[config.mk]
export PLATFORM = ihp-sg13g2
export DESIGN_NAME = csr_timer
export DESIGN_NICKNAME = d
export VERILOG_FILES = /design/src/rtl/csr_timer.sv
export SDC_FILE = /design/constraint.sdc
export NUM_CORES = 1
export LEC_CHECK = 0
export ABC_AREA = 0
export BUFFER_PORTS_ARGS = -buffer_cell sg13g2_buf_2
export CAP_MARGIN = 15
export CORE_UTILIZATION = 54
export DETAILED_ROUTE_END_ITERATION = 10
export PLACE_DENSITY_LB_ADDON = 0.1
export SETUP_SLACK_MARGIN = 0.1
export SLEW_MARGIN = 0
export SYNTH_ARGS = -nofsm -noshare
export SYNTH_HDL_FRONTEND = slang
export SYNTH_SLANG_ARGS = --single-unit
[constraint.sdc]
create_clock -name clk -period 1.59 [get_ports clk]
set_input_delay 0.159 -clock clk [delete_from_list [all_inputs] [get_ports clk]]
set_output_delay 0.159 -clock clk [all_outputs]
set_load 0.01 [all_outputs]
[src/rtl/csr_timer.sv]
// csr_timer: constant timer (TCFG/TVAL/TICLR) and 64-bit stable counter with level timer interrupt.
module csr_timer #(
  parameter int          TIMER_W    = 32,
  parameter logic [13:0] TCFG_ADDR  = 14'h41,
  parameter logic [13:0] TVAL_ADDR  = 14'h42,
  parameter logic [13:0] TICLR_ADDR = 14'h44
) (
  input  logic               clk,
  input  logic               resetn,
  input  logic               csr_we,
  input  logic [13:0]        csr_waddr,
  input  logic [31:0]        csr_wdata,
  output logic [TIMER_W-1:0] tcfg_q,
  output logic [TIMER_W-1:0] tval_q,
  output logic               timer_int,
  output logic [63:0]        cnt_q
);
  logic               run;
  logic               tcfg_wr;
  logic               ticlr_wr;
  logic               expire;
  logic [TIMER_W-1:0] reload;
  // TVAL is read-only, so a write decoding to it never updates TCFG even if the numbers were aliased
  assign tcfg_wr  = csr_we && csr_waddr == TCFG_ADDR && csr_waddr != TVAL_ADDR;
  assign ticlr_wr = csr_we && csr_waddr == TICLR_ADDR && csr_wdata[0];
  assign expire   = run && !tcfg_wr && tval_q == '0;
  assign reload   = {tcfg_q[TIMER_W-1:2], 2'b00};
  always_ff @(posedge clk or negedge resetn) begin
    if (!resetn) begin
      tcfg_q    <= '0;
      tval_q    <= '1;
      timer_int <= 1'b0;
      cnt_q     <= '0;
      run       <= 1'b0;
    end else begin
      cnt_q     <= cnt_q + 64'd1;
      timer_int <= expire | (timer_int & ~ticlr_wr);
      if (tcfg_wr) begin
        tcfg_q <= csr_wdata[TIMER_W-1:0];
        tval_q <= {csr_wdata[TIMER_W-1:2], 2'b00};
        run    <= csr_wdata[0];
      end else if (run) begin
        tval_q <= expire ? (tcfg_q[1] ? reload : '1) : tval_q - TIMER_W'(1);
        run    <= !expire || tcfg_q[1];
      end
    end
  end
endmodule

# ---- After elaboration in Yosys (flattened, before gate mapping)
# Cells that the tools add are included.
dict set report totals {
  regBits 130
  latch_bits 0
  memories 0
  in_bits 49
  rom_bits 0
  elab_cells 30
  ram_bits 0
}
dict set report op_classes {
  multipliers 0
  eq_ne 3
  addsub 2
  order_cmp 0
  n_mux 6
  shift 0
  reduce_logical 11
  div_mod_pow 0
  bitwise 3
}
# operator n
set op_table {}
lappend op_table {{32-bit 2-to-1 mux} 4}
lappend op_table {{64-bit by 1-bit adder with 64-bit output, second input constant} 1}
lappend op_table {{32-bit zero test} 1}
lappend op_table {{32-bit by 1-bit subtractor with 32-bit output, second input constant} 1}
lappend op_table {{14-bit by 7-bit == test with 1-bit output, second input constant} 2}
lappend op_table {{14-bit by 7-bit inequality test with 1-bit output, second input constant} 1}
lappend op_table {{1-bit logical AND} 6}
lappend op_table {{1-bit zero test} 2}
lappend op_table {{1-bit 2-to-1 mux} 2}
lappend op_table {{2-bit nonzero test} 1}
lappend op_table {{1-bit AND} 1}
lappend op_table {{1-bit logical OR} 1}
lappend op_table {{1-bit inverter} 1}
lappend op_table {{1-bit bitwise OR} 1}

# ---- Depth between registers and ports, before layout
# Gate-level depths: netlist (run 1).
dict set report depth {
  ltp_word 10
  ltp_mapped 9
}

# ---- Worst setup path before layout (run 1)
# No wires, ideal clock.
dict set report synth_path {
  path_kind {register -> register}
  start {register tval_q[1]}
  end {register tval_q[10]}
  stages_incl_launch_ff 9
  path_buffers 3
  synth_period_minus_slack_ns 1.401
  arrival_ns 1.262
  path_slack_ns 0.189
  t_required_ns 1.451
  path_cell_list {dfrbpq_1 > and4_1 > buf_1 > nand3_1 > buf_2 > nor4_2 > buf_8 > nand3b_1 > a221oi_1}
}
dict set report synth_between {
  elab_chain_cells 5
}
# element line
set synth_lines {}
lappend synth_lines {{from (decl)} 14} ;# output logic [TIMER_W-1:0] tval_q,
lappend synth_lines {{from (signal assigned)} 40} ;# tval_q <= {csr_wdata[TIMER_W-1:2], 2'b00};
lappend synth_lines {{from (signal assigned)} 43} ;# tval_q <= expire ? (tcfg_q[1] ? reload : '1) : tval_q - TIMER_W'(1);
lappend synth_lines {{branches (longest 2 deep; another with 32-bit by 1-bit subtractor with 32-bit output)} --}
lappend synth_lines {{32-bit 2-to-1 mux *} 43}
lappend synth_lines {{32-bit 2-to-1 mux *} 42} ;# end else if (run) begin
lappend synth_lines {{32-bit 2-to-1 mux *} 38} ;# if (tcfg_wr) begin
# Mark *: on every way between the ends. The select of a mux whose other input is x is not followed.
# A chain may end at the register's enable or synchronous reset.

# ---- Worst setup path after layout (run 1)
dict set report layout_path {
  start {register tcfg_q[1]}
  end {register tval_q[27]}
}
dict set report layout_between {
  elab_chain_cells 4
}
# element line
set layout_lines {}
lappend layout_lines {{from (decl)} 13} ;# output logic [TIMER_W-1:0] tcfg_q,
lappend layout_lines {{from (signal assigned)} 39} ;# tcfg_q <= csr_wdata[TIMER_W-1:0];
lappend layout_lines {{32-bit 2-to-1 mux (2 in series)} 43}
lappend layout_lines {{32-bit 2-to-1 mux} 42}
lappend layout_lines {{32-bit 2-to-1 mux} 38}
# No other way between the ends. The select of a mux whose other input is x is not followed.

==> results of run 1 <==
-- flip-flops by register name, summed over array words and instances, names as in the netlist --
signal / flops
cnt_q: 64
tval_q: 32
tcfg_q: 32
timer_int: 1
run: 1
-- final cells by class --
cell class	instances	area [um2]	area share, %
inverter	63	342.9	2.093
clock inverter	2	10.89	0.06645
clock buffer	49	1504	9.182
sequential	130	6399	39.06
timing repair buffer	333	3159	19.28
multi-input combinational	437	4966	30.31
-- per-stage QoR --
stage                     setup WS (ns)  instances
after floorplan                  0.1890        673
after global placement          0.07685        906
after detailed placement       0.002393        906
after CTS                       0.09687        991
after global routing           0.009330       1014
final                            0.1402       1014
-- worst max-delay path: cells and delay by family (launching register included) --
| family | cells | cell delay (ns) |
|---|---|---|
| compound gates | 2 | 0.20 |
| flops | 1 | 0.21 |
| buf+inv | 3 | 0.36 |
| simple gates | 3 | 0.52 |
-- cell usage in the layout (no fill, tap or decap), types with 7 or more instances in the layout --
| cell type | instances |
|---|---|
| buf_2 | 190 |
| dfrbpq_1 | 113 |
| buf_1 | 101 |
| inv_1 | 65 |
| xnor2_1 | 57 |
| nand2_1 | 50 |
| nand3_1 | 42 |
| nor3_1 | 37 |
| buf_8 | 37 |
| dlygate4sd3_1 | 31 |
| nand4_1 | 29 |
| o21ai_1 | 26 |
| xor2_1 | 23 |
| nor2_1 | 23 |
| mux2_1 | 21 |
| a21oi_1 | 20 |
| dfrbpq_2 | 17 |
| a221oi_1 | 16 |
| buf_16 | 16 |
| a22oi_1 | 14 |
| nor4_2 | 13 |
| nor4_1 | 12 |
| and3_1 | 8 |
| nand3b_1 | 8 |
| buf_4 | 7 |
-- per-layer routing --
metal   wire, um  share of wire (%)  vias to the layer above  track usage [%]
Metal4      1184                4.1                        2           0.3595
Metal1         -                  -                     3137                -
Metal5        17              0.059                        -                0
Metal3     12270                 43                      198            17.26
Metal2     15170                 53                     2874            28.30
-- synthesized netlist by cell type, types with 11 or more instances --
library cell / instances
dfrbpq_1: 130
inv_1: 63
xnor2_1: 57
nand2_1: 51
nand3_1: 42
nor3_1: 39
nand4_1: 29
o21ai_1: 26
buf_1: 24
nor2_1: 24
xor2_1: 23
mux2_1: 21
nor4_1: 21
a21oi_1: 20
buf_2: 17
a221oi_1: 16
a22oi_1: 14
and3_1: 11
-- report_power, final --
group	switching (mW)	total, mW	internal, mW
clock network	1.20	4.19	2.98
registers	0.0606	4.53	4.47
logic	0.286	0.531	0.244
-- what timing repair did --
action                     4_1_cts  5_1_grt
hold buffers                    31        0
gates resized for setup          8       41
pin swaps                        4       17
setup endpoints to repair       31       53
setup buffers                    3       23
hold endpoints to repair        58        0
-- worst paths after layout --
kind	start	endpoint
max in group asynchronous	resetn	cnt_q[13]
worst max-delay path	tcfg_q[1]	tval_q[27]
worst min-delay path	csr_wdata[21]	tcfg_q[21]
min in group asynchronous	resetn	cnt_q[62]
worst min register to register	cnt_q[63]	cnt_q[63]
worst max register to register	tcfg_q[1]	tval_q[27]
-- logic make-up after synthesis --
kind of cell           after synthesis  share of synthesized area, %
XOR/XNOR                            80                         9.742
multiplexers                        21                         3.196
AND/OR/NAND/NOR                    257                         20.64
AO/OA/AOI/OAI                       79                         7.043
buffers and inverters              106                         5.952
flip-flops                         130                         53.43
==> impl_metrics.py, run 1 <==
metrics = {
    "run_status": {
        "status": "finished, violations left",
        "violations": "max-fanout violations",
    },
    "critical_path": {
        "crit_required_ns": 1.81,
        "crit_arrival_ns": 1.67,
        "reg2reg_depth": 8,
        "startpoint_type": "register",
        "max_stage_delay_ns": 0.21,
        "crit_chain": "and3_1, nand4_1, buf_4, nor4_2, buf_8, buf_2, a21oi_1, a22oi_1",
        "endpoint_kind": "register",
        "ff2ff_setup_slack_ns": 0.14,
        "criticalPathCategory": "reg -> reg",
        "cp_slowest_cell": "dfrbpq_2",
        "critPathMaxFanout": 7,
    },
    "cells_and_area": {
        "n_antenna_cell": 0,
        "fin_nets": 1063,
        "num-fill-cells": 890,
        "syn2layout_area_growth_pct": 37.43,
        "final_util_pct": 77.14,
        "fin_area_um2": 16380,
        "drive_gt1_share_pct": 28.50,
    },
    "drt": {
        "wirelength_um": 28650,
        "drt_iter0_markers": 496,
        "dr.pass1.iters": 5,
        "viasPerCell": 6.125,
        "wl_per_cell_um": 28.25,
        "drtAntennaViolNets": 0,
        "drc": 0,
        "num_vias": 6211,
    },
    "global_route": {
        "grt_pass1_wl_um": 43250,
        "grt_max_degree": 17,
        "antenna_found_initial": 0,
        "grt_usage_pct": 11.17,
        "overflow": 0,
        "grt_pass1_vias": 6365,
    },
    "timing": {
        "finalWorstPathRequiredPeriod_ns": 1.450,
        "setup_violations": 0,
        "worst_hold_slack_ns": 0.01043,
        "fanout_violations": 1,
        "fmax_ghz": 0.6897,
        "fin_crit_sh_pct": 91.18,
        "tns_ns": 0,
        "maxSlewHeadroom_pct": 87.23,
        "tightest_slew_ns": 0.3203,
        "hold_viol_final": 0,
        "fin_skew_ns": 0.006386,
        "final_max_slew_viol_count": 0,
        "rsz0062_at_grt": "true",
    },
    "power_and_ir_drop": {
        "power.total_mw": 9.245,
        "peakVddDrop_mv": 10.52,
        "power-per-cell-area_nw_per_um2": 564.3,
        "p_leak_nw": 436.9,
    },
    "floorplan": {
        "start_util_pct": 56.13,
        "fp.dieH_um": 183.6,
        "rows": 38,
        "tapCellCount": 0,
        "die_width_um": 183.6,
        "ioPinCount": 178,
        "die_area_um2": 33700,
        "core_area_um2": 21240,
    },
    "synth": {
        "synthCells": 673,
        "synth_top_area_cell": "dfrbpq_1",
        "yosys.area.top_type_share_pct": 53.43,
        "postSynthAreaPerCell_um2": 17.71,
        "yosysSeqAreaShare_pct": 53.43,
        "syn-num-nets": 722,
        "synth-main-ff-cell": "dfrbpq_1",
        "synthTopCellsByArea": "dfrbpq_1, xnor2_1, mux2_1",
        "ys_ff_latch": 130,
        "synth.distinct_cells": 29,
        "synth_area_um2": 11920,
        "yosys_warnings": 1,
    },
    "clock_tree": {
        "numClockSinks": 130,
        "cts_buffers": 49,
        "clkLatencyLatePin_ns": 0.37,
        "cts-root-buf": "buf_8",
        "clockBufferDepth": 3,
        "htree_levels": 5,
        "cts_tree": "built",
        "path_clk_slew_ns": 0.02,
    },
    "min_path": {
        "whs_path_depth": 3,
        "hp-class": "in -> reg",
    },
    "placement": {
        "hpwl_um": 21450,
        "postPlaceCellArea_um2": 13950,
        "port_buffers": 177,
        "gp_congestion": 0.5440,
    },
    "run": {
        "drv_cap": 0,
    },
}
Note: power is estimated with default switching activity, not from simulation.
==> inputs of run 2 (changes only) <==
- BUFFER_PORTS_ARGS: -buffer_cell sg13g2_buf_2 -> not set
- CORE_UTILIZATION: 54 -> 55
- DONT_BUFFER_PORTS: not set -> 1
==> run 2 against run 1 <==
Effect of this change: wire length shrank 7.1%; total power shrank 1.8%; critical path depth shrank 1; worst hold slack lost 0.079 ns; largest power group unchanged; highest routed layer is now Metal4; utilization shrank 7.7 points; sequential power is essentially flat; the run ends with negative hold slack, max-fanout violations unresolved.
==> impl_metrics.py, run 2 (synthesis gave the netlist of run 1 again) <==
metrics = {
    "floorplan": {
        "rows": 38,
        "core_area_um2": 21100,
        "tapCellCount": 0,
        "start_util_pct": 56.50,
        "ioPinCount": 178,
        "fp.dieH_um": 182.2,
        "die_area_um2": 33200,
        "die_width_um": 182.2,
    },
    "timing": {
        "maxSlewHeadroom_pct": 87.29,
        "fanout_violations": 2,
        "worst_hold_slack_ns": -0.06841,
        "tightest_slew_ns": 0.3188,
        "final_max_slew_viol_count": 0,
        "fin_crit_sh_pct": 92.56,
        "fin_skew_ns": 0.005700,
        "rsz0062_at_grt": "true",
        "tns_ns": 0,
        "setup_violations": 0,
        "fmax_ghz": 0.6795,
        "finalWorstPathRequiredPeriod_ns": 1.472,
        "hold_viol_final": 84,
        "worst_slack_ns": 0.1183,
    },
    "clock_tree": {
        "numClockSinks": 130,
        "cts_buffers": 49,
        "path_clk_slew_ns": 0.02,
        "clockBufferDepth": 3,
        "cts-root-buf": "buf_8",
        "clkLatencyLatePin_ns": 0.37,
        "cts_tree": "built",
        "htree_levels": 5,
    },
    "critical_path": {
        "ff2ff_setup_slack_ns": 0.12,
        "reg2reg_depth": 7,
        "endpoint_kind": "register",
        "r2r-start": "cnt_q[36]",
        "critPathMaxFanout": 8,
        "crit_arrival_ns": 1.71,
        "crit_required_ns": 1.83,
        "cp-startpoint": "cnt_q[36]",
        "startpoint_type": "register",
        "crit_end": "cnt_q[62]",
        "criticalPathCategory": "reg -> reg",
        "r2r-end": "cnt_q[62]",
    },
    "cells_and_area": {
        "n_antenna_cell": 0,
        "num-fill-cells": 958,
        "final_common_cell": "dfrbpq_1",
        "reg_top3": "cnt_q (64), tcfg_q (32), tval_q (32)",
        "syn2layout_area_growth_pct": 22.91,
        "largest_reg_flops": 64,
        "largest_register": "cnt_q",
        "drive_gt1_share_pct": 11.80,
        "fin_nets": 871,
        "multiInputGateArea_um2": 4952,
        "mostFrequentLayoutCells": "dfrbpq_1, buf_1, inv_1",
        "seq_area_um2": 6376,
    },
    "min_path": {
        "hp-class": "in -> async",
    },
    "drt": {
        "wirelength_um": 26620,
        "viasPerCell": 6.766,
        "wl_per_cell_um": 32.39,
        "dr.pass1.iters": 4,
        "drt_iter0_markers": 372,
        "drc": 0,
        "num_vias": 5562,
        "drtAntennaViolNets": 0,
    },
    "placement": {
        "place_ws_ns": 0.04236,
        "hpwl_um": 19530,
        "port_buffers": 0,
        "gp_congestion": 0.5442,
    },
    "power_and_ir_drop": {
        "power-per-cell-area_nw_per_um2": 619.3,
        "p_leak_nw": 510.5,
        "peakVddDrop_mv": 4.786,
    },
    "global_route": {
        "overflow": 0,
        "grt_usage_pct": 10.55,
        "metal3_usage_pct": 16.44,
        "grt_max_degree": 131,
        "metal4_usage_pct": 0.2296,
        "grt_pass1_vias": 5705,
        "top_usage_layer": "Metal2",
        "grt_pass1_wl_um": 40330,
        "metal2_usage_pct": 26.66,
        "antenna_found_initial": 0,
    },
    "run_status": {
        "violations": "negative hold slack, max-fanout violations",
        "status": "finished, violations left",
    },
    "run": {
        "drv_cap": 0,
    },
}
==> run 2: changes by cell type in the layout (fill, tap and decap cells not counted), moves of 2 or more <==
cell           delta
buf_2           -172
dfrbpq_2         -13
dlygate4sd3_1     +4
buf_8             -2
dfrbpq_1         +13
buf_1            -19
and4_1            +2
buf_4             -4
and4_2            -2
==> run 2: repair_timing <==
item / 4_1_cts / 5_1_grt
setup buffers: 3 / 8
setup endpoints to repair: 27 / 48
pin swaps: 5 / 11
resized for setup: 3 / 31
hold buffers: 35 / 1
endpoints found under the hold margin: 122 / 46
==> run 2: power breakdown <==
part	internal [mW]	switching (mW)
registers	4.46	0.0740
clock network	2.98	1.19
logic	0.157	0.210
==> run 2: how the worst min path moves through the flow <==
| stage | start | slack [ns] | end |
|---|---|---|---|
| after detailed placement | csr_wdata[27] | 0.24 | tval_q[27] |
| after floorplan | csr_wdata[23] | 0.24 | tval_q[23] |
| final | resetn | -0.07 | cnt_q[49] |
| after global placement | csr_wdata[5] | 0.24 | tval_q[5] |
| after global routing | resetn | 0.02 | cnt_q[49] |
| after CTS | resetn | -0.08 | cnt_q[59] |
==> run 2: metal layers <==
layer	share of wire (%)	routed length, um
Metal2	52	13730
Metal3	44	11730
Metal4	4.4	1173
Metal5	0	0
==> run 2: final cells by class <==
| class | instances | area share (%) |
|---|---|---|
| Sequential cell | 130 | 43.52 |
| Clock buffer | 49 | 10.27 |
| Multi-Input combinational cell | 437 | 33.80 |
| Inverter | 63 | 2.341 |
| Clock inverter | 2 | 0.07430 |
| Timing Repair Buffer | 141 | 10.01 |
==> run 2: worst max-delay path, cell delays in order (launching register included) <==
cell      delay, ns
dfrbpq_1       0.24
nand3_1        0.17
nor4_2         0.19
buf_2          0.14
nand4_1        0.11
buf_2          0.15
nor4_1         0.20
xor2_1         0.14
==> run 2: stage by stage <==
stage	std cells	area, um2	util, %	power, mW
floorplan	673	11920	-	4.751
global placement	724	12260	58.13	4.831
detailed placement	724	12260	58.13	4.844
CTS	813	14390	68.21	9.073
global route	822	14650	69.44	9.331
finish	822	14650	69.44	9.074
